The PDK used here is IHP SG13G2 with a modified .lib file: the timing, capacitance and power values were changed, while the .lef, .gds and wire RC files are unchanged. All results below are for the modified .lib, and differ from what the original PDK gives.

$ cat config.mk
export PLATFORM = ihp-sg13g2
export DESIGN_NAME = l1d_rd_bank_arb
export DESIGN_NICKNAME = d
export VERILOG_FILES = /design/src/rtl/l1d_rd_bank_arb_pkg.sv /design/src/rtl/l1d_rd_bank_arb_rr_pick.sv /design/src/rtl/l1d_rd_bank_arb.sv
export SDC_FILE = /design/constraint.sdc
export NUM_CORES = 1
export LEC_CHECK = 0
export ABC_AREA = 1
export BUFFER_PORTS_ARGS = -buffer_cell sg13g2_buf_2
export CORE_ASPECT_RATIO = 0.5
export CORE_MARGIN = 20
export CORE_UTILIZATION = 43
export CTS_CLUSTER_DIAMETER = 30
export CTS_CLUSTER_SIZE = 4
export DETAILED_ROUTE_END_ITERATION = 10
export LIB_FILES = /design/modified/sg13g2_stdcell_typ_1p20V_25C.lib
export PLACE_DENSITY_LB_ADDON = 0.3
export REMOVE_ABC_BUFFERS = 1
export SYNTH_ARGS = -nofsm -noshare
export SYNTH_HDL_FRONTEND = slang
export SYNTH_HIERARCHICAL = 1
export SYNTH_SLANG_ARGS = --single-unit
export TNS_END_PERCENT = 100
$ cat constraint.sdc
create_clock -name i_clk -period 2.49 [get_ports i_clk]
set_input_delay 0.3735 -clock i_clk [delete_from_list [all_inputs] [get_ports i_clk]]
set_output_delay 0.3735 -clock i_clk [all_outputs]
set_load 0.005 [all_outputs]
$ cat src/rtl/l1d_rd_bank_arb_pkg.sv
// l1d_rd_bank_arb_pkg: shared widths and address helpers for the L1D read bank arbiter.
package l1d_rd_bank_arb_pkg;
    localparam int PADDR_W = 40;
    localparam int DCACHE_DATA_W = 64;
    localparam int DCACHE_BANKS = 4;
    localparam int DCACHE_BANK_W = $clog2(DCACHE_BANKS);

    function automatic int bank_of(input logic [PADDR_W-1:0] pa, input int lsb, input int n_banks);
        logic [PADDR_W-1:0] s;
        s = pa >> lsb;
        return int'(s[15:0]) & (n_banks - 1);
    endfunction

    function automatic logic same_line(input logic [PADDR_W-1:0] a, input logic [PADDR_W-1:0] b, input int lsb);
        return (a >> lsb) == (b >> lsb);
    endfunction
endpackage

$ cat src/rtl/l1d_rd_bank_arb_rr_pick.sv
// l1d_rr_pick: rotating-priority picker, first request at or after ptr wins.
module l1d_rr_pick #(
    parameter int N = 2,
    parameter int IW = 1
) (
    input  logic [N-1:0]  req,
    input  logic [IW-1:0] ptr,
    output logic [N-1:0]  grant,
    output logic [IW-1:0] idx,
    output logic          any
);
    // Scan from the farthest offset down so the closest-to-ptr request overwrites last.
    always_comb begin
        grant = '0;
        idx = '0;
        any = |req;
        for (int i = N - 1; i >= 0; i--) begin
            if (req[(int'(ptr) + i) % N]) begin
                grant = '0;
                grant[(int'(ptr) + i) % N] = 1'b1;
                idx = IW'((int'(ptr) + i) % N);
            end
        end
    end
endmodule

$ cat src/rtl/l1d_rd_bank_arb.sv
// l1d_rd_bank_arb: steers N load-pipe s0 reads onto banked L1D with per-bank
// rotating priority, same-line merging, write blocking and s1 result muxing.
module l1d_rd_bank_arb #(
    parameter int N_PORTS = 2,
    parameter int N_BANKS = 4,
    parameter int PADDR_W = l1d_rd_bank_arb_pkg::PADDR_W,
    parameter int DATA_W = l1d_rd_bank_arb_pkg::DCACHE_DATA_W,
    parameter int BANK_LSB = 6,
    parameter int LINE_LSB = 6
) (
    input  logic                              i_clk,
    input  logic                              i_reset_n,
    input  logic [N_PORTS-1:0]                i_rd_s0_valid,
    input  logic [N_PORTS-1:0][PADDR_W-1:0]   i_rd_s0_paddr,
    output logic [N_PORTS-1:0]                o_rd_s1_hit,
    output logic [N_PORTS-1:0]                o_rd_s1_miss,
    output logic [N_PORTS-1:0]                o_rd_s1_conflict,
    output logic [N_PORTS-1:0][DATA_W-1:0]    o_rd_s1_data,
    input  logic                              i_wr_valid,
    input  logic [PADDR_W-1:0]                i_wr_paddr,
    output logic [N_BANKS-1:0]                o_bank_s0_valid,
    output logic [N_BANKS-1:0][PADDR_W-1:0]   o_bank_s0_paddr,
    input  logic [N_BANKS-1:0]                i_bank_s1_hit,
    input  logic [N_BANKS-1:0]                i_bank_s1_miss,
    input  logic [N_BANKS-1:0][DATA_W-1:0]    i_bank_s1_data
);
    import l1d_rd_bank_arb_pkg::*;

    localparam int PW = N_PORTS > 1 ? $clog2(N_PORTS) : 1;
    localparam int BW = $clog2(N_BANKS);

    logic [N_PORTS-1:0] vld;
    logic               wr;
    logic [N_PORTS-1:0] bank_grant [N_BANKS];
    logic [PW-1:0]      ptr [N_BANKS];
    logic [PW-1:0]      ptr_nxt [N_BANKS];
    logic [N_PORTS-1:0] granted;
    logic [N_PORTS-1:0] s1_valid;
    logic [N_PORTS-1:0] s1_granted;
    logic [BW-1:0]      s1_bank [N_PORTS];

    // Gating by reset keeps the bank request lines quiet while reset is held.
    assign vld = i_rd_s0_valid & {N_PORTS{i_reset_n}};
    assign wr = i_wr_valid & i_reset_n;

    for (genvar b = 0; b < N_BANKS; b++) begin : g_bank
        logic [N_PORTS-1:0] cand;
        logic [N_PORTS-1:0] req;
        logic [N_PORTS-1:0] pick;
        logic [N_PORTS-1:0] grant;
        logic [PW-1:0]      idx;
        logic               any;
        logic               blocked;
        always_comb begin
            cand = '0;
            for (int p = 0; p < N_PORTS; p++)
                cand[p] = vld[p] && bank_of(i_rd_s0_paddr[p], BANK_LSB, N_BANKS) == b;
        end
        assign blocked = wr && bank_of(i_wr_paddr, BANK_LSB, N_BANKS) == b;
        assign req = blocked ? '0 : cand;
        l1d_rr_pick #(.N(N_PORTS), .IW(PW)) u_pick (
            .req(req), .ptr(ptr[b]), .grant(pick), .idx(idx), .any(any)
        );
        // Same-line candidates ride along with the winner's lookup.
        always_comb begin
            grant = '0;
            for (int p = 0; p < N_PORTS; p++)
                grant[p] = any && cand[p] && same_line(i_rd_s0_paddr[p], i_rd_s0_paddr[idx], LINE_LSB);
        end
        assign bank_grant[b] = grant | pick;
        assign o_bank_s0_valid[b] = any;
        assign o_bank_s0_paddr[b] = any ? i_rd_s0_paddr[idx] : '0;
        assign ptr_nxt[b] = (any && |(cand & ~bank_grant[b])) ? (idx == PW'(N_PORTS - 1) ? '0 : idx + 1'b1) : ptr[b];
    end

    always_comb begin
        granted = '0;
        for (int p = 0; p < N_PORTS; p++)
            for (int b = 0; b < N_BANKS; b++)
                granted[p] = granted[p] | bank_grant[b][p];
    end

    always_ff @(posedge i_clk or negedge i_reset_n) begin
        if (!i_reset_n) begin
            s1_valid <= '0;
            s1_granted <= '0;
            for (int p = 0; p < N_PORTS; p++) s1_bank[p] <= '0;
            for (int b = 0; b < N_BANKS; b++) ptr[b] <= '0;
        end else begin
            s1_valid <= vld;
            s1_granted <= granted;
            for (int p = 0; p < N_PORTS; p++) s1_bank[p] <= BW'(bank_of(i_rd_s0_paddr[p], BANK_LSB, N_BANKS));
            for (int b = 0; b < N_BANKS; b++) ptr[b] <= ptr_nxt[b];
        end
    end

    always_comb begin
        o_rd_s1_hit = '0;
        o_rd_s1_miss = '0;
        o_rd_s1_conflict = '0;
        o_rd_s1_data = '0;
        for (int p = 0; p < N_PORTS; p++) begin
            o_rd_s1_hit[p] = s1_granted[p] & i_bank_s1_hit[s1_bank[p]];
            o_rd_s1_miss[p] = s1_granted[p] & i_bank_s1_miss[s1_bank[p]];
            o_rd_s1_conflict[p] = s1_valid[p] & ~s1_granted[p];
            o_rd_s1_data[p] = s1_granted[p] ? i_bank_s1_data[s1_bank[p]] : '0;
        end
    end
endmodule

$ cat ihp-sg13g2_excerpts/config.mk
# From ihp-sg13g2/config.mk (excerpt)
# A value set with ?= is a default, which the design's own settings replace.
export DONT_USE_CELLS += \
sg13g2_lgcp_1 \
sg13g2_sighold \
sg13g2_slgcp_1 \
sg13g2_dfrbp_2
export IO_PLACER_V ?= Metal2
export IO_PLACER_H ?= Metal3
export MIN_ROUTING_LAYER    ?= Metal2
export MAX_ROUTING_LAYER    ?= Metal5
$ cat ihp-sg13g2_excerpts/tech.lef
# From ihp-sg13g2/lef/sg13g2_tech.lef (excerpt)
LAYER Metal2
  TYPE ROUTING ;
  DIRECTION VERTICAL ;
  PITCH 0.48 ;
  WIDTH 0.20 ;
END Metal2
LAYER Metal3
  TYPE ROUTING ;
  DIRECTION HORIZONTAL ;
  PITCH 0.42 ;
  WIDTH 0.20 ;
END Metal3
LAYER Metal4
  TYPE ROUTING ;
  DIRECTION VERTICAL ;
  PITCH 0.48 ;
  WIDTH 0.20 ;
END Metal4
LAYER Metal5
  TYPE ROUTING ;
  DIRECTION HORIZONTAL ;
  PITCH 0.42 ;
  WIDTH 0.20 ;
END Metal5
# From ihp-sg13g2/lef/sg13g2_stdcell.lef (excerpt)
SITE CoreSite
  CLASS CORE ;
  SIZE 0.48 BY 3.78 ;
END CoreSite
$ cat ihp-sg13g2_excerpts/setRC.tcl
# From ihp-sg13g2/setRC.tcl (excerpt)
# Resistance in kohm and capacitance in pF, per um of wire. Final timing uses extracted values instead.
set_layer_rc -layer Metal2 -resistance 2.53519E-03 -capacitance 1.69121E-04
set_layer_rc -layer Metal3 -resistance 1.54329E-03 -capacitance 1.82832E-04
set_layer_rc -layer Metal4 -resistance 6.31424E-04 -capacitance 1.66454E-04
set_layer_rc -layer Metal5 -resistance 6.84051E-04 -capacitance 8.57431E-05
set_wire_rc -signal -resistance 2.07259E-03 -capacitance 1.73072E-04
set_wire_rc -clock -resistance 2.48603E-03 -capacitance 1.44812E-04
$ cat ihp-sg13g2_excerpts/modified/cells.lib
/* modified .lib (not the original values) */
/* Excerpt of the modified library that the flow read. Cells: for some kinds of gate, the type with
   the most instances after synthesis (run 1). Some cells of the worst setup path after synthesis
   (run 1) are included. Some of that path's arcs have their delay table, with only the index points
   near the path's slews and loads. The other tables are samples, cut to their first index points.
   Everything else is left out. */
/* /design/modified/sg13g2_stdcell_typ_1p20V_25C.lib (modified) */
library (sg13g2_stdcell_typ_1p20V_25C) {
  delay_model : table_lookup;
  capacitive_load_unit (1,pf);
  leakage_power_unit : "1pW";
  time_unit : "1ns";
  voltage_unit : "1V";
  nom_voltage : 1.2;
  power_lut_template (POWER_7x7ds1) {
    variable_1 : input_transition_time;
    variable_2 : total_output_net_capacitance;
  }
  lu_table_template (TIMING_DELAY_7x7ds1) {
    variable_1 : input_net_transition;
    variable_2 : total_output_net_capacitance;
  }
  cell (sg13g2_a21oi_1) {
    area : 9.072;
    cell_leakage_power : 81.2787;
    pin (Y) {
      direction : "output";
      function : "!((A1*A2)+B1)";
      internal_power () {
        related_pin : "B1";
        rise_power (POWER_7x7ds1) {
          index_1 ("0.0186, 0.0966, 0.174");
          index_2 ("0.001, 0.0234");
          values ( \
            "0.00196225, 0.00235377", \
            "0.00191024, 0.00213601", \
            "0.00204499, 0.00206903" \
          );
        }
      }
    }
    pin (A1) {
      direction : "input";
      capacitance : 0.00394824;
    }
    pin (A2) {
      direction : "input";
      capacitance : 0.00399483;
    }
    pin (B1) {
      direction : "input";
      capacitance : 0.00377056;
    }
  }
  cell (sg13g2_a21oi_2) {
    area : 14.5152;
    pin (Y) {
      direction : "output";
      function : "!((A1*A2)+B1)";
      timing () {
        related_pin : "A2";
        timing_sense : negative_unate;
        timing_type : combinational;
        cell_fall (TIMING_DELAY_7x7ds1) {
          index_1 ("0.0966, 0.174, 0.3294, 0.6408");
          index_2 ("0.001, 0.0468");
          values ( \
            "0.0796926, 0.203362", \
            "0.100498, 0.240793", \
            "0.129096, 0.302609", \
            "0.167165, 0.399165" \
          );
        }
      }
    }
    pin (A1) {
      direction : "input";
      capacitance : 0.00761508;
    }
    pin (A2) {
      direction : "input";
      capacitance : 0.00796517;
    }
    pin (B1) {
      direction : "input";
      capacitance : 0.00738854;
    }
  }
  cell (sg13g2_and2_1) {
    area : 9.072;
    cell_leakage_power : 115.592;
    pin (X) {
      direction : "output";
      function : "(A*B)";
      timing () {
        related_pin : "A";
        timing_sense : positive_unate;
        timing_type : combinational;
        cell_rise (TIMING_DELAY_7x7ds1) {
          index_1 ("0.0186, 0.0966, 0.174");
          index_2 ("0.001, 0.0234, 0.039");
          values ( \
            "0.123976, 0.252603, 0.334328", \
            "0.184171, 0.314618, 0.396201", \
            "0.223673, 0.355665, 0.43767" \
          );
        }
      }
    }
    pin (A) {
      direction : "input";
      capacitance : 0.0030765;
    }
    pin (B) {
      direction : "input";
      capacitance : 0.00306871;
    }
  }
  cell (sg13g2_buf_1) {
    area : 7.2576;
    cell_leakage_power : 124.658;
    pin (X) {
      direction : "output";
      function : "A";
    }
    pin (A) {
      direction : "input";
      capacitance : 0.0026029;
    }
  }
  cell (sg13g2_buf_4) {
    area : 14.5152;
    pin (X) {
      direction : "output";
      function : "A";
      timing () {
        related_pin : "A";
        timing_sense : positive_unate;
        timing_type : combinational;
        cell_fall (TIMING_DELAY_7x7ds1) {
          index_1 ("0.0186, 0.0966, 0.174");
          index_2 ("0.001, 0.0936, 0.156");
          values ( \
            "0.0611957, 0.124113, 0.158818", \
            "0.0978482, 0.161754, 0.196612", \
            "0.122034, 0.187985, 0.222812" \
          );
        }
      }
    }
    pin (A) {
      direction : "input";
      capacitance : 0.00425747;
    }
  }
  cell (sg13g2_dfrbpq_1) {
    area : 48.9888;
    cell_leakage_power : 536.042;
    pin (Q) {
      direction : "output";
      function : "IQ";
      timing () {
        related_pin : "CLK";
        timing_sense : non_unate;
        timing_type : rising_edge;
        cell_rise (TIMING_DELAY_7x7ds1) {
          index_1 ("0.0186, 0.0966");
          index_2 ("0.001, 0.0234, 0.039");
          values ( \
            "0.24072, 0.341196, 0.407903", \
            "0.29858, 0.399941, 0.466826" \
          );
        }
      }
    }
    pin (CLK) {
      direction : "input";
      capacitance : 0.00354519;
    }
    pin (D) {
      direction : "input";
      capacitance : 0.00181711;
    }
    pin (RESET_B) {
      direction : "input";
      capacitance : 0.00651092;
    }
    ff (IQ,IQN) {
      clear : "RESET_B'";
      clocked_on : "CLK";
      next_state : "D";
    }
  }
  cell (sg13g2_inv_1) {
    area : 5.4432;
    cell_leakage_power : 66.7834;
    pin (Y) {
      direction : "output";
      function : "!(A)";
      timing () {
        related_pin : "A";
        timing_sense : negative_unate;
        timing_type : combinational;
        cell_fall (TIMING_DELAY_7x7ds1) {
          index_1 ("0.0186, 0.0966");
          index_2 ("0.001, 0.0234");
          values ( \
            "0.0226675, 0.0822489", \
            "0.04524, 0.134349" \
          );
        }
      }
      internal_power () {
        related_pin : "A";
        rise_power (POWER_7x7ds1) {
          index_1 ("0.0186, 0.0966, 0.174");
          index_2 ("0.001, 0.0234, 0.039");
          values ( \
            "0.00179168, 0.00230399, 0.00229694", \
            "0.00179115, 0.0020188, 0.00210926", \
            "0.00200765, 0.00195308, 0.00200772" \
          );
        }
      }
    }
    pin (A) {
      direction : "input";
      capacitance : 0.00283878;
    }
  }
  cell (sg13g2_nand2_1) {
    area : 7.2576;
    cell_leakage_power : 43.8726;
    pin (Y) {
      direction : "output";
      function : "!(A*B)";
    }
    pin (A) {
      direction : "input";
      capacitance : 0.00279935;
    }
    pin (B) {
      direction : "input";
      capacitance : 0.00288878;
    }
  }
  cell (sg13g2_nand2_2) {
    area : 10.8864;
    pin (Y) {
      direction : "output";
      function : "!(A*B)";
      timing () {
        related_pin : "A";
        timing_sense : negative_unate;
        timing_type : combinational;
        cell_fall (TIMING_DELAY_7x7ds1) {
          index_1 ("0.0186, 0.0966, 0.174");
          index_2 ("0.001, 0.0468");
          values ( \
            "0.0427489, 0.19787", \
            "0.0749429, 0.261623", \
            "0.0931075, 0.316998" \
          );
        }
      }
    }
    pin (A) {
      direction : "input";
      capacitance : 0.00542387;
    }
    pin (B) {
      direction : "input";
      capacitance : 0.00554174;
    }
  }
  cell (sg13g2_nor2_1) {
    area : 7.2576;
    cell_leakage_power : 46.4372;
    pin (Y) {
      direction : "output";
      function : "!(A+B)";
    }
    pin (A) {
      direction : "input";
      capacitance : 0.00389207;
    }
    pin (B) {
      direction : "input";
      capacitance : 0.0037364;
    }
  }
  cell (sg13g2_nor2b_1) {
    area : 9.072;
    pin (Y) {
      direction : "output";
      function : "!(A+!B_N)";
      timing () {
        related_pin : "B_N";
        timing_sense : positive_unate;
        timing_type : combinational;
        cell_rise (TIMING_DELAY_7x7ds1) {
          index_1 ("0.0966, 0.174");
          index_2 ("0.001, 0.0234");
          values ( \
            "0.148655, 0.334149", \
            "0.179054, 0.364804" \
          );
        }
      }
    }
    pin (A) {
      direction : "input";
      capacitance : 0.00374205;
    }
    pin (B_N) {
      direction : "input";
      capacitance : 0.00290039;
    }
  }
  cell (sg13g2_o21ai_1) {
    area : 9.072;
    cell_leakage_power : 119.042;
    pin (Y) {
      direction : "output";
      function : "!((A1+A2)*B1)";
      timing () {
        related_pin : "A1";
        timing_sense : negative_unate;
        timing_type : combinational;
        cell_rise (TIMING_DELAY_7x7ds1) {
          index_1 ("0.0186, 0.0966");
          index_2 ("0.001, 0.0234");
          values ( \
            "0.118309, 0.39582", \
            "0.168766, 0.453177" \
          );
        }
      }
      internal_power () {
        related_pin : "B1";
        rise_power (POWER_7x7ds1) {
          index_1 ("0.0186, 0.0966, 0.174");
          index_2 ("0.001, 0.0234, 0.039");
          values ( \
            "0.0022785, 0.00296946, 0.0029592", \
            "0.00207216, 0.00265191, 0.00270434", \
            "0.00227165, 0.00245729, 0.00264074" \
          );
        }
      }
    }
    pin (A1) {
      direction : "input";
      capacitance : 0.00401214;
    }
    pin (A2) {
      direction : "input";
      capacitance : 0.00397531;
    }
    pin (B1) {
      direction : "input";
      capacitance : 0.00381946;
    }
  }
  cell (sg13g2_or2_1) {
    area : 9.072;
    cell_leakage_power : 128.682;
    pin (X) {
      direction : "output";
      function : "(A+B)";
      timing () {
        related_pin : "A";
        timing_sense : positive_unate;
        timing_type : combinational;
        cell_rise (TIMING_DELAY_7x7ds1) {
          index_1 ("0.0186, 0.0966, 0.174");
          index_2 ("0.001, 0.0234, 0.039");
          values ( \
            "0.0648217, 0.140692, 0.19064", \
            "0.10756, 0.184032, 0.234041", \
            "0.135122, 0.212594, 0.262555" \
          );
        }
      }
    }
    pin (A) {
      direction : "input";
      capacitance : 0.0025675;
    }
    pin (B) {
      direction : "input";
      capacitance : 0.002389;
    }
  }
  cell (sg13g2_xor2_1) {
    area : 14.5152;
    cell_leakage_power : 173.728;
    pin (X) {
      direction : "output";
      function : "(A^B)";
      timing () {
        related_pin : "A";
        timing_sense : non_unate;
        timing_type : combinational;
        cell_rise (TIMING_DELAY_7x7ds1) {
          index_1 ("0.0186, 0.0966, 0.174");
          index_2 ("0.001, 0.0234");
          values ( \
            "0.0786931, 0.255494", \
            "0.117035, 0.299848", \
            "0.140499, 0.337184" \
          );
        }
      }
    }
    pin (A) {
      direction : "input";
      capacitance : 0.00551546;
    }
    pin (B) {
      direction : "input";
      capacitance : 0.00493019;
    }
  }
}
(results with the modified .lib)
**The excerpt's cells in the synthesized netlist (run 1)**

Cells by type:

| cell | count | total area (um^2) |
|---|---|---|
| a21oi_1 | 574 | 5207.3 |
| o21ai_1 | 420 | 3810.2 |
| inv_1 | 219 | 1192.1 |
| buf_1 | 162 | 1175.7 |
| nand2_1 | 98 | 711.2 |
| nand2_2 | 71 | 772.9 |
| nor2_1 | 71 | 515.3 |
| dfrbpq_1 | 12 | 587.9 |
| a21oi_2 | 12 | 174.2 |
| nor2b_1 | 11 | 99.8 |
| buf_4 | 7 | 101.6 |
| or2_1 | 4 | 36.3 |
| xor2_1 | 2 | 29.0 |
| and2_1 | 1 | 9.1 |
| types not in the excerpt (19) | 219 | 2630.7 |
| all cells | 1883 | 17053.4 |

**Slew, load and delay along the worst setup path after synthesis (run 1)**

No wires, ideal clock.

- Path kind: input -> register
- Arrival at the input port: 0.3735 ns

Arc by arc:

| cell | arc | edge in and out | slew at the input (ns) | load (pF) | cell delay (ns) |
|---|---|---|---|---|---|
| nand2_2 | B -> Y | rise -> fall | 0.0000 | 0.0285 | 0.1320 |
| inv_4 | A -> Y | fall -> rise | 0.1418 | 0.0075 | 0.0489 |
| nand3_1 | A -> Y | rise -> fall | 0.0404 | 0.0094 | 0.1596 |
| nor2_1 | A -> Y | fall -> rise | 0.1593 | 0.0194 | 0.2809 |
| a21oi_2 | A2 -> Y | rise -> fall | 0.2590 | 0.0066 | 0.1357 |
| buf_4 | A -> X | fall -> fall | 0.0784 | 0.0264 | 0.1067 |
| nand2_1 | A -> Y | fall -> rise | 0.0358 | 0.0029 | 0.0511 |
| inv_1 | A -> Y | rise -> fall | 0.0431 | 0.0072 | 0.0490 |
| nor3_1 | C -> Y | fall -> rise | 0.0376 | 0.0058 | 0.1467 |
| nor2b_1 | B_N -> Y | rise -> rise | 0.1602 | 0.0093 | 0.2426 |
| nand2_2 | B -> Y | rise -> fall | 0.1415 | 0.0075 | 0.1272 |
| nor2_2 | A -> Y | fall -> rise | 0.0839 | 0.0081 | 0.1156 |
| a21oi_2 | A2 -> Y | rise -> fall | 0.1015 | 0.0081 | 0.1004 |
| nand2_2 | A -> Y | fall -> rise | 0.0632 | 0.0058 | 0.0606 |
| nand2_2 | B -> Y | rise -> fall | 0.0473 | 0.0081 | 0.0900 |
| nand2_2 | A -> Y | fall -> rise | 0.0642 | 0.0055 | 0.0604 |
| nand2_2 | A -> Y | rise -> fall | 0.0468 | 0.0053 | 0.0702 |
| nand2_2 | A -> Y | fall -> rise | 0.0639 | 0.0018 | 0.0502 |

- Arrival: 2.4013 ns
- Data required time: 2.2943 ns
- Setup slack: -0.1070 ns

(results with the modified .lib)
==> results of run 1 <==
-- report_power, final --
group	internal, W	total [W]	switching (W)
clock network	0.000267	0.000332	0.0000653
logic	0.000730	0.00164	0.000912
registers	0.000258	0.000275	0.0000165
total	0.00125	0.00225	0.000994
-- cell usage in the layout (no fill, tap or decap), types with 5 or more instances in the layout --
master	synthesis	final
sg13g2_buf_2	3	703
sg13g2_a21oi_1	574	570
sg13g2_o21ai_1	420	420
sg13g2_buf_1	162	272
sg13g2_inv_1	219	214
sg13g2_nand2_1	98	96
sg13g2_nand2_2	71	73
sg13g2_nor2_1	71	67
sg13g2_inv_2	27	32
sg13g2_nand3_1	29	29
sg13g2_inv_4	28	28
sg13g2_nor3_1	29	26
sg13g2_nor2_2	19	23
sg13g2_a21oi_2	12	16
sg13g2_buf_4	7	15
sg13g2_nand4_1	13	13
sg13g2_buf_8	28	12
sg13g2_dfrbpq_1	12	12
sg13g2_nor2b_1	11	10
sg13g2_nor3_2	5	8
sg13g2_nor4_1	12	7
sg13g2_nor4_2	1	6
sg13g2_nor2b_2	5	6
sg13g2_a21o_1	5	5
sg13g2_nand2b_1	5	5
-- per-stage QoR --
stage | setup TNS (ns) | worst slack, ns
3_3_place_gp | -2.71 | -0.172
6_report | -0.155 | -0.101
2_1_floorplan | -767.34 | -5.04
4_1_cts | 0 | 0.00432
3_5_place_dp | -6.48 | -0.267
5_1_grt | -2.63 | -0.216
-- path summary, 6_finish.rpt --
kind | to | start | slack (ns)
max in group asynchronous | s1_bank[0] | i_reset_n | 1.53
min | s1_bank[3] | i_rd_s0_paddr[7] | 0.47
min reg2reg | ptr[2] | ptr[2] | 0.51
max reg2reg | ptr[1] | ptr[1] | 0.45
max | ptr[1] | i_reset_n | -0.10
min in group asynchronous | ptr[1] | i_reset_n | 0.58
-- state kept, by name, indices dropped and copies added, names as in the netlist --
signal and cells:
ptr 4, s1_bank 4, s1_granted 2, s1_valid 2
-- Yosys cell counts, drive strengths merged (4+ instances only) --
cell type	count	area share (%)
a21o	5	0.37
a21oi	586	32
a22oi	4	0.25
buf	201	12
dfrbpq	12	3.4
inv	275	10
nand2	169	8.7
nand2b	7	0.44
nand3	29	1.5
nand4	13	0.83
nor2	90	4.2
nor2b	16	0.96
nor3	34	2.0
nor4	13	0.89
o21ai	420	22
or2	4	0.21
-- layer usage --
| metal | vias to the layer above | wire length (um) | GRT usage, % |
|---|---|---|---|
| Metal1 | 7964 | - | - |
| Metal2 | 7583 | 38900 | 42.1 |
| Metal3 | 1105 | 29900 | 22.5 |
| Metal4 | 24 | 7650 | 1.41 |
| Metal5 | - | 282 | 0 |
-- logic make-up (layout without fill, tap and decap cells) --
| logic type | Yosys count | count (layout) |
|---|---|---|
| flops | 12 | 12 |
| buf+inv | 476 | 1281 |
| xor+xnor | 2 | 2 |
| simple gates | 378 | 378 |
| compound gates | 1015 | 1015 |
-- critical path, stage by stage --
cell and delay [ns]:
sg13g2_buf_16 0.05, sg13g2_nand2_2 0.10, sg13g2_inv_4 0.05, sg13g2_nand3_1 0.19, sg13g2_nor2_1 0.19, sg13g2_buf_2 0.13, sg13g2_a21oi_2 0.11, sg13g2_buf_2 0.10
sg13g2_nand2_2 0.05, sg13g2_inv_2 0.06, sg13g2_nor3_2 0.16, sg13g2_nor2b_2 0.22, sg13g2_nand2_2 0.12, sg13g2_nor2_2 0.12, sg13g2_a21oi_2 0.12, sg13g2_nand2_2 0.07
sg13g2_nand2_2 0.10, sg13g2_nand2_2 0.07, sg13g2_nand2_2 0.09, sg13g2_nand2_2 0.06
-- final cells by class --
type	count	share of cell area, %
repair buffers	1003	36.8
flip-flops and latches	12	2.43
clock buffers	3	0.562
multi-input cells	1395	53.2
inverters	275	7.10
-- timing repair --
action	CTS	global route
pin swaps	4	30
setup buffers	1	21
endpoints found under the setup margin	86	125
gates resized for setup	31	36
==> load_flow_metrics.sql, run 1 <==
INSERT INTO impl_metrics (metric_group, metric, value, unit) VALUES
('global_routing', 'grt_first_pass_wirelength', '109000', 'um'),
('synthesis', 'synth_comb_area_leader', 'compound AO/OA/AOI/OAI gates', ''),
('clocking', 'cts-root-buf', 'sg13g2_buf_16', ''),
('worst_hold_path', 'holdPathStages', '2', ''),
('sta', 'final_min_period_over_clock_period', '104', '%'),
('layout', 'area_delta_synth_final', '42.0', '%'),
('floorplan', 'die_y', '181', 'um'),
('clocking', 'tritoncts_num_sinks', '12', ''),
('sta', 'report.final.slew_viol_count', '0', ''),
('floorplan', 'number_of_top_level_pins', '687', ''),
('routing', 'drt_iter0_markers', '1552', ''),
('floorplan', 'tapcell.inserted', '0', ''),
('placement', 'detailedPlacementHpwl', '66800', 'um'),
('status', 'violations', 'setup timing', ''),
('synthesis', 'synthCells', '1883', ''),
('floorplan', 'start_util', '44.6', '%'),
('critical_path', 'setup.worst_path.class', 'in -> reg', ''),
('clocking', 'cts_hold_buf', '0', ''),
('synthesis', 'netlist_area', '17100', 'sq um'),
('synthesis', 'synthFlopType', 'sg13g2_dfrbpq_1', ''),
('routing', 'routed_wl', '76800', 'um'),
('sta', 'rsz0062_at_grt', 'true', ''),
('critical_path', 'timing.critical_path.arrival', '2.52', 'ns'),
('layout', 'nets', '3079', ''),
('layout', 'finish.instance_area', '24200', 'sq um'),
('placement', 'portBuffers', '648', ''),
('synthesis', 'synthXorXnorAreaFrac', '0.170', '%'),
('layout', 'insertedDiodeCount', '0', ''),
('layout', 'finish.utilization', '63.2', '%'),
('synthesis', 'synth-compound-area-share', '54.5', '%'),
('critical_path', 'setup.worst_path.start_class', 'input port', ''),
('layout', 'layout-drive-gt1-share', '34.6', '%'),
('critical_path', 'rr_worst_depth', '14', ''),
('synthesis', 'synth_seq_area_share', '3.45', '%'),
('routing', 'drt_first_pass_iters', '5', ''),
('sta', 'fanout_violations', '0', ''),
('power', 'worst_ir_drop_vdd', '0.00242', 'V'),
('global_routing', 'grt_antenna_before_repair', '0', ''),
('sta', 'holdWs', '0.473', 'ns'),
('layout', 'multi_input_gate_area', '12900', 'sq um'),
('sta', 'timing_worst_slew_pin_value', '0.385', 'ns'),
('synthesis', 'yosys.cell_types.count', '33', ''),
('sta', 'timing_hold_violations_final', '0', ''),
('power', 'leakage_power_of_the_design', '748', 'nW'),
('critical_path', 'cp_data_required_time', '2.42', 'ns'),
('clocking', 'tritoncts', 'done', ''),
('sta', 'final_critical_path_setup_slack', '-0.101', 'ns'),
('sta', 'max_clock_freq', '0.386', 'GHz'),
('clocking', 'maximum_buffer_depth_of_the_clock_tree', '2', ''),
('synthesis', 'synth-warning-count', '7', ''),
('routing', 'num_vias', '16700', ''),
('routing', 'viasPerCell', '6.20', ''),
('floorplan', 'floorplan.core_area', '38300', 'sq um'),
('global_routing', 'grt_start_max_net_pins', '9', ''),
('clocking', 'worst_skew_late_latency', '0.12', 'ns'),
('synthesis', 'synthMuxAreaShare', '0', '%'),
('global_routing', 'grtUsageTotal', '16.0', '%'),
('layout', 'regArea', '588', 'sq um'),
('placement', 'dpl.cell_count', '2663', ''),
('routing', 'routed_wire_length_per_instance', '28.6', 'um'),
('sta', 'layout_min_cycle_time', '2.59', 'ns'),
('layout', 'layout.filler_cells', '2401', ''),
('floorplan', 'num_rows', '36', ''),
('power', 'power-per-cell-area', '92.9', 'nW/um^2'),
('placement', 'globalplace.congestion', '0.577', ''),
('global_routing', 'globalRoute.totalOverflow', '0', ''),
('clocking', 'clk_transition_reported_paths', '0.02', 'ns'),
('synthesis', 'synthesis.area_per_instance', '9.06', 'sq um'),
('clocking', 'numCtsBuffers', '3', ''),
('status', 'outcome', 'finished with violations', ''),
('sta', 'setup_violations', '4', '');
Note: power is estimated with default switching activity, not from simulation.
==> run 2: changes to the inputs <==
SETUP_SLACK_MARGIN = 0.4   (was default)
(results with the modified .lib)
==> load_flow_metrics.sql, run 2 (synthesized netlist as in run 1, its figures left out) <==
INSERT INTO impl_metrics (metric_group, metric, value, unit) VALUES
('global_routing', 'vias_in_the_first_global_route', '16000', ''),
('sta', 'relSlewSlack', '83.5', '%'),
('global_routing', 'metal2_usage', '46.0', '%'),
('clocking', 'maximum_buffer_depth_of_the_clock_tree', '2', ''),
('power', 'power-per-cell-area', '92.6', 'nW/um^2'),
('clocking', 'clk_transition_reported_paths', '0.03', 'ns'),
('routing', 'drt_first_pass_iters', '7', ''),
('layout', 'finish.instance_area', '28700', 'sq um'),
('placement', 'post_place_instance_area', '23600', 'sq um'),
('placement', 'portBuffers', '648', ''),
('sta', 'holdWs', '0.482', 'ns'),
('clocking', 'numCtsBuffers', '3', ''),
('layout', 'mostFrequentLayoutCell', 'sg13g2_buf_2', ''),
('status', 'outcome', 'finished with violations', ''),
('sta', 'timing.clock.skew', '0.00535', 'ns'),
('floorplan', 'number_of_top_level_pins', '687', ''),
('routing', 'detailroute.wirelength.metal4', '18800', 'um'),
('global_routing', 'metal4_usage', '3.28', '%'),
('layout', 'layout.filler_cells', '1683', ''),
('critical_path', 'crit_path_end_kind', 'flip-flop', ''),
('layout', 'nets', '3267', ''),
('floorplan', 'floorplan.die.width', '322', 'um'),
('global_routing', 'grt_first_pass_wirelength', '120000', 'um'),
('clocking', 'tritoncts_num_sinks', '12', ''),
('global_routing', 'globalRoute.totalOverflow', '0', ''),
('global_routing', 'grt_antenna_before_repair', '0', ''),
('floorplan', 'die_y', '181', 'um'),
('floorplan', 'tapcell.inserted', '0', ''),
('clocking', 'cts-root-buf', 'sg13g2_buf_16', ''),
('power', 'worst_ir_drop_vdd', '0.00310', 'V'),
('clocking', 'htree_num_levels', '1', ''),
('sta', 'final_critical_path_setup_slack', '-0.381', 'ns'),
('sta', 'fin_setup_tns', '-16.34', 'ns'),
('global_routing', 'grt.busiest_layer', 'Metal2', ''),
('routing', 'wl_metal3', '35600', 'um'),
('layout', 'finish.utilization', '74.9', '%'),
('layout', 'layout-drive-gt1-share', '37.7', '%'),
('worst_hold_path', 'hold_class', 'in -> reg', ''),
('power', 'report.power.total', '0.00265', 'W'),
('critical_path', 'worst-path-max-fanout', '4', ''),
('global_routing', 'grt_start_max_net_pins', '9', ''),
('routing', 'routed_wire_length_per_instance', '33.9', 'um'),
('clocking', 'cts_hold_buf', '0', ''),
('global_routing', 'grtUsageTotal', '17.6', '%'),
('critical_path', 'setup.worst_path.start_class', 'input port', ''),
('critical_path', 'setup.worst_path.class', 'in -> reg', ''),
('layout', 'area_delta_synth_final', '68.2', '%'),
('clocking', 'tritoncts', 'done', ''),
('placement', 'globalplace.congestion', '0.577', ''),
('power', 'leakage_power_of_the_design', '770', 'nW'),
('routing', 'routed_wl', '97600', 'um'),
('sta', 'final_min_period_over_clock_period', '115', '%'),
('floorplan', 'floorplan.core_area', '38300', 'sq um'),
('routing', 'drt_drc_violations_left', '0', ''),
('layout', 'top_library_cells_by_usage_in_the_layout_fill_and_taps_aside', '711 x sg13g2_buf_2, 563 x sg13g2_a21oi_1, 420 x sg13g2_o21ai_1, 353 x sg13g2_buf_1, 199 x sg13g2_inv_1', ''),
('layout', 'insertedDiodeCount', '0', ''),
('run', 'cap_violations', '0', ''),
('floorplan', 'start_util', '44.6', '%'),
('floorplan', 'design.die.area', '58200', 'sq um'),
('routing', 'wl_metal2', '42400', 'um'),
('global_routing', 'groute.layer.metal3.usage', '23.7', '%'),
('clocking', 'worst_skew_late_latency', '0.13', 'ns'),
('critical_path', 'cp_data_required_time', '2.42', 'ns'),
('routing', 'drt_iter0_markers', '2684', ''),
('placement', 'detailedPlacementHpwl', '66800', 'um'),
('floorplan', 'num_rows', '36', ''),
('sta', 'max_clock_freq', '0.348', 'GHz'),
('sta', 'layout_min_cycle_time', '2.87', 'ns'),
('routing', 'viasPerCell', '6.86', ''),
('sta', 'setup_violations', '154', ''),
('sta', 'rsz0062_at_grt', 'true', ''),
('critical_path', 'timing.critical_path.arrival', '2.80', 'ns'),
('layout', 'largestRegisters', 'ptr: 4 flops, s1_bank: 4 flops', ''),
('status', 'violations', 'setup timing', ''),
('sta', 'fanout_violations', '0', ''),
('sta', 'timing_worst_slew_pin_value', '0.413', 'ns'),
('sta', 'timing_hold_violations_final', '0', ''),
('routing', 'detail-route-antenna-nets', '0', ''),
('routing', 'num_vias', '19700', ''),
('sta', 'report.final.slew_viol_count', '0', '');
## run 2: cell types whose count changed in the layout (fill, tap and decap cells not counted), moves of 7 or more
cell / change
sg13g2_buf_8: +52
sg13g2_inv_2: +7
sg13g2_buf_1: +81
sg13g2_inv_1: -15
sg13g2_buf_16: +54
sg13g2_a21oi_2: +7
sg13g2_buf_4: -7
sg13g2_nand2_2: +8
sg13g2_a21oi_1: -7
sg13g2_nand2_1: -8
sg13g2_buf_2: +8
## run 2: final timing paths
check | start | to | slack, ns | cells past startpoint
min in group asynchronous | i_reset_n | ptr[1] | 0.76 | 3
worst max-delay path | i_rd_s0_valid[0] | s1_granted[0] | -0.38 | 19
worst min register to register | ptr[2] | ptr[2] | 0.55 | 2
worst max register to register | ptr[1] | s1_granted[0] | 0.12 | 18
max in group asynchronous | i_reset_n | ptr[2] | 1.38 | 4
worst min-delay path | i_rd_s0_paddr[7] | s1_bank[3] | 0.48 | 2
## run 2: critical path: stages
cell and delay [ns]:
sg13g2_buf_16 0.05, sg13g2_nand2_2 0.12, sg13g2_buf_1 0.09, sg13g2_buf_2 0.08, sg13g2_buf_8 0.08, sg13g2_nor3_2 0.17
sg13g2_inv_1 0.11, sg13g2_a21oi_2 0.13, sg13g2_a21oi_2 0.16, sg13g2_nand2_2 0.08, sg13g2_o21ai_1 0.18, sg13g2_buf_1 0.11
sg13g2_buf_2 0.08, sg13g2_nor3_2 0.19, sg13g2_nand3_1 0.27, sg13g2_nor2_2 0.19, sg13g2_nor2_1 0.12, sg13g2_nand2_2 0.08
sg13g2_or2_1 0.12
## run 2: layout make-up
| class | instances | area [sq um] | share of cell area, % |
|---|---|---|---|
| repair buffers | 1191 | 13100 | 45.8 |
| flip-flops and latches | 12 | 593 | 2.07 |
| multi-input cells | 1395 | 13000 | 45.4 |
| clock buffers | 3 | 136 | 0.474 |
| inverters | 275 | 1810 | 6.29 |
## run 2: report_power, final
part | total, W | internal (W) | switching (W)
sequential | 0.000282 | 0.000259 | 0.0000224
clock | 0.000343 | 0.000267 | 0.0000751
combinational | 0.00203 | 0.000976 | 0.00105
total | 0.00265 | 0.00150 | 0.00115
## run 2: what timing repair did
action / in CTS / in global routing
setup endpoints to repair: 228 / 270
setup buffers: 101 / 109
gates cloned: 0 / 0
pin swaps: 67 / 131
resized for setup: 170 / 242
## run 2: through the flow
| step | cells | worst slack, ns |
|---|---|---|
| 2_1_floorplan | 1682 | -5.04 |
| 3_3_place_gp | 2663 | -0.172 |
| 3_5_place_dp | 2663 | -0.267 |
| 4_1_cts | 2767 | 0.113 |
| 5_1_grt | 2876 | -0.470 |
| 6_report | 2876 | -0.381 |
## run 2: layer usage
metal | up-vias | share of wire (%)
Metal5 | - | 0.95
Metal4 | 171 | 19
Metal3 | 2349 | 36
Metal2 | 8875 | 43
Metal1 | 8346 | -
==> run 3: changes to the inputs <==
ABC_AREA = default   (was 1)
CORE_UTILIZATION = 40   (was 43)
(results with the modified .lib)
==> load_flow_metrics.sql, run 3 <==
INSERT INTO impl_metrics (metric_group, metric, value, unit) VALUES
('critical_path', 'worst-path-max-fanout', '8', ''),
('synthesis', 'synthCells', '1007', ''),
('clocking', 'numCtsBuffers', '3', ''),
('floorplan', 'floorplan.core_area', '32400', 'sq um'),
('placement', 'portBuffers', '648', ''),
('synthesis', 'synthesis.area_per_instance', '13.5', 'sq um'),
('critical_path', 'crit_path_end_kind', 'flip-flop', ''),
('critical_path', 'setup.worst_path.class', 'in -> reg', ''),
('critical_path', 'setup.worst_path.start_class', 'input port', ''),
('synthesis', 'yosys-top-cells-area', 'sg13g2_mux4_1 37%, sg13g2_and2_1 12%, sg13g2_nand2_1 9.1%', ''),
('floorplan', 'start_util', '41.8', '%'),
('synthesis', 'yosys.area_share.simple', '34.4', '%'),
('worst_hold_path', 'min_delay_worst_endpoint', 's1_bank[1]', ''),
('global_routing', 'grt_first_pass_wirelength', '91100', 'um'),
('layout', 'layout-drive-gt1-share', '52.9', '%'),
('layout', 'finish.instance_area', '24400', 'sq um'),
('sta', 'max_clock_freq', '0.353', 'GHz'),
('placement', 'globalplace.congestion', '0.618', ''),
('worst_hold_path', 'hold_class', 'in -> reg', ''),
('placement', 'detailedPlacementHpwl', '55200', 'um'),
('sta', 'timing_worst_slew_pin_value', '0.339', 'ns'),
('sta', 'final_critical_path_setup_slack', '-0.340', 'ns'),
('clocking', 'maximum_buffer_depth_of_the_clock_tree', '2', ''),
('run', 'cap_violations', '0', ''),
('sta', 'report.final.slew_viol_count', '0', ''),
('synthesis', 'synth-warning-count', '7', ''),
('routing', 'drt_iter0_markers', '1036', ''),
('clocking', 'htree_num_levels', '1', ''),
('layout', 'top_library_cells_by_usage_in_the_layout_fill_and_taps_aside', '692 x sg13g2_buf_2, 173 x sg13g2_and2_1, 158 x sg13g2_buf_1, 132 x sg13g2_mux4_1, 105 x sg13g2_nand2b_1', ''),
('clocking', 'clk_transition_reported_paths', '0.04', 'ns'),
('sta', 'layout_min_cycle_time', '2.83', 'ns'),
('synthesis', 'yosys-top-cells-count', '177 x sg13g2_and2_1, 170 x sg13g2_nand2_1, 132 x sg13g2_mux4_1', ''),
('worst_hold_path', 'hold_start', 'i_rd_s0_paddr[47]', ''),
('clocking', 'cts_hold_buf', '0', ''),
('synthesis', 'synthFlopType', 'sg13g2_dfrbpq_1', ''),
('synthesis', 'yosys.cell_types.count', '33', ''),
('synthesis', 'netlist_area', '13500', 'sq um'),
('layout', 'layout.filler_cells', '1309', ''),
('routing', 'viasPerCell', '6.62', ''),
('power', 'power-per-cell-area', '97.3', 'nW/um^2'),
('power', 'worst_ir_drop_vdd', '0.00276', 'V'),
('layout', 'multi_input_gate_area', '12700', 'sq um'),
('synthesis', 'synthMuxAreaShare', '42.4', '%'),
('placement', 'placement.setup.worst_slack', '-0.250', 'ns'),
('layout', 'regArea', '591', 'sq um'),
('critical_path', 'cp_data_required_time', '2.39', 'ns'),
('clocking', 'tritoncts_num_sinks', '12', ''),
('floorplan', 'num_rows', '33', ''),
('floorplan', 'die_y', '170', 'um'),
('layout', 'largestRegisters', 'ptr: 4 flops, s1_bank: 4 flops', ''),
('critical_path', 'rr_worst_depth', '9', ''),
('status', 'violations', 'setup timing', ''),
('sta', 'fanout_violations', '0', ''),
('global_routing', 'grt_start_max_net_pins', '9', ''),
('synthesis', 'synth-seq-cells', '12', ''),
('floorplan', 'number_of_top_level_pins', '687', ''),
('layout', 'nets', '2255', ''),
('clocking', 'tritoncts', 'done', ''),
('layout', 'mostFrequentLayoutCell', 'sg13g2_buf_2', ''),
('layout', 'insertedDiodeCount', '0', ''),
('routing', 'routed_wl', '71200', 'um'),
('global_routing', 'grt_antenna_before_repair', '0', ''),
('synthesis', 'most_repeated_cell_in_the_gate_level_netlist_after_synthesis', 'sg13g2_and2_1', ''),
('layout', 'area_delta_synth_final', '79.9', '%'),
('floorplan', 'tapcell.inserted', '0', ''),
('critical_path', 'timing.rr.start', 'ptr[2]', ''),
('routing', 'routed_wire_length_per_instance', '38.2', 'um'),
('sta', 'timing.clock.skew', '0.00497', 'ns'),
('synthesis', 'synth_comb_area_leader', 'multiplexers', ''),
('clocking', 'cts-root-buf', 'sg13g2_buf_8', ''),
('global_routing', 'grtUsageTotal', '15.6', '%'),
('routing', 'detail-route-antenna-nets', '0', ''),
('routing', 'num_vias', '12300', ''),
('status', 'outcome', 'finished with violations', ''),
('floorplan', 'floorplan.die.width', '300', 'um'),
('floorplan', 'design.die.area', '51100', 'sq um'),
('worst_hold_path', 'holdPathStages', '1', ''),
('synthesis', 'synthXorXnorAreaFrac', '2.36', '%'),
('sta', 'rsz0062_at_grt', 'true', ''),
('placement', 'dpl.cell_count', '1742', ''),
('clocking', 'worst_skew_late_latency', '0.14', 'ns'),
('sta', 'relSlewSlack', '86.5', '%'),
('layout', 'final_cells', '1864', ''),
('synthesis', 'synth_seq_area_share', '4.34', '%'),
('synthesis', 'synth-compound-area-share', '9.37', '%'),
('critical_path', 'crit-reg2reg-capture', 'ptr[2]', ''),
('synthesis', 'synthDominantCellAreaShare', '37.1', '%'),
('routing', 'drt_drc_violations_left', '0', ''),
('power', 'leakage_power_of_the_design', '667', 'nW'),
('sta', 'timing_hold_violations_final', '0', ''),
('critical_path', 'timing.critical_path.arrival', '2.73', 'ns'),
('placement', 'post_place_instance_area', '20400', 'sq um'),
('sta', 'setup_violations', '83', ''),
('routing', 'drt_first_pass_iters', '5', ''),
('synthesis', 'synth_top_area_cell', 'sg13g2_mux4_1', ''),
('global_routing', 'globalRoute.totalOverflow', '0', ''),
('critical_path', 'regToRegSetupSlack', '0.31', 'ns'),
('sta', 'final_min_period_over_clock_period', '114', '%'),
('global_routing', 'vias_in_the_first_global_route', '11000', '');
## run 3: cell types whose count changed after synthesis, moves of 63 or more
cell / before / now
sg13g2_nand2_1: 98 / 170
sg13g2_mux4_1: 0 / 132
sg13g2_and2_1: 1 / 177
sg13g2_a21oi_1: 574 / 128
sg13g2_buf_1: 162 / 99
sg13g2_o21ai_1: 420 / 4
sg13g2_nand2b_1: 5 / 108
sg13g2_nand2_2: 71 / 1
sg13g2_inv_1: 219 / 15
## run 3: stage by stage
step	util (%)	total power (W)	setup TNS, ns	hold slack [ns]
2_1_floorplan	-	0.00144	-584.27	0.417
3_3_place_gp	63.1	0.00183	-2.60	0.440
3_5_place_dp	63.1	0.00187	-8.10	0.442
4_1_cts	70.4	0.00220	0	0.394
5_1_grt	75.2	0.00246	-17.02	0.395
6_report	75.2	0.00237	-4.60	0.401
## run 3: worst max path at each step
stage	startpoint	end	slack, ns
floorplan	s1_bank[2]	o_rd_s1_data[0]	-3.28
global placement	i_reset_n	s1_granted[1]	-0.09
detailed placement	i_reset_n	o_bank_s0_paddr[42]	-0.25
CTS	i_reset_n	o_bank_s0_paddr[42]	0.09
global route	i_reset_n	ptr[0]	-0.39
finish	i_rd_s0_paddr[47]	ptr[0]	-0.34
## run 3: area by class of cell
type	instances	share of cell area, %
multi-input combinational	866	52.2
clock buffer	3	0.290
timing repair buffer	967	44.7
inverter	16	0.469
sequential	12	2.43
## run 3: kinds of logic (layout without fill, tap and decap cells)
family                 after synthesis  count (layout)
AO/OA/AOI/OAI                      138             138
XOR/XNOR                            22              22
buffers and inverters              129             986
flip-flops                          12              12
multiplexers                       171             171
AND/OR/NAND/NOR                    535             535
## run 3: layer usage
layer / vias to the layer above / global-route usage (%) / wire length [um]
Metal5: - / 0 / 64
Metal4: 18 / 1.12 / 8050
Metal3: 1006 / 20.4 / 25800
Metal2: 5864 / 43.7 / 37300
Metal1: 5444 / - / -
## run 3: where the power goes
| group | internal [W] | switching (W) |
|---|---|---|
| Combinational | 0.00118 | 0.000712 |
| Sequential | 0.000255 | 0.0000176 |
| Clock | 0.000136 | 0.0000681 |
## run 3: worst max-delay path, cell delays in order
cell and delay (ns):
sg13g2_buf_4 0.10, sg13g2_buf_1 0.17, sg13g2_nand3_1 0.24, sg13g2_buf_1 0.12, sg13g2_buf_1 0.07, sg13g2_buf_1 0.06, sg13g2_buf_1 0.06, sg13g2_buf_1 0.06
sg13g2_buf_1 0.06, sg13g2_buf_1 0.07, sg13g2_buf_1 0.07, sg13g2_buf_1 0.07, sg13g2_buf_1 0.07, sg13g2_buf_1 0.06, sg13g2_buf_1 0.07, sg13g2_buf_1 0.08
sg13g2_buf_1 0.07, sg13g2_buf_1 0.07, sg13g2_buf_2 0.08, sg13g2_nor4_2 0.24, sg13g2_o21ai_1 0.25, sg13g2_a22oi_1 0.19
## run 3: what timing repair did
action | CTS | global route
setup buffers | 59 | 60
hold endpoints to repair | 0 | 0
pin swaps | 157 | 84
setup endpoints to repair | 205 | 213
resized for setup | 265 | 139
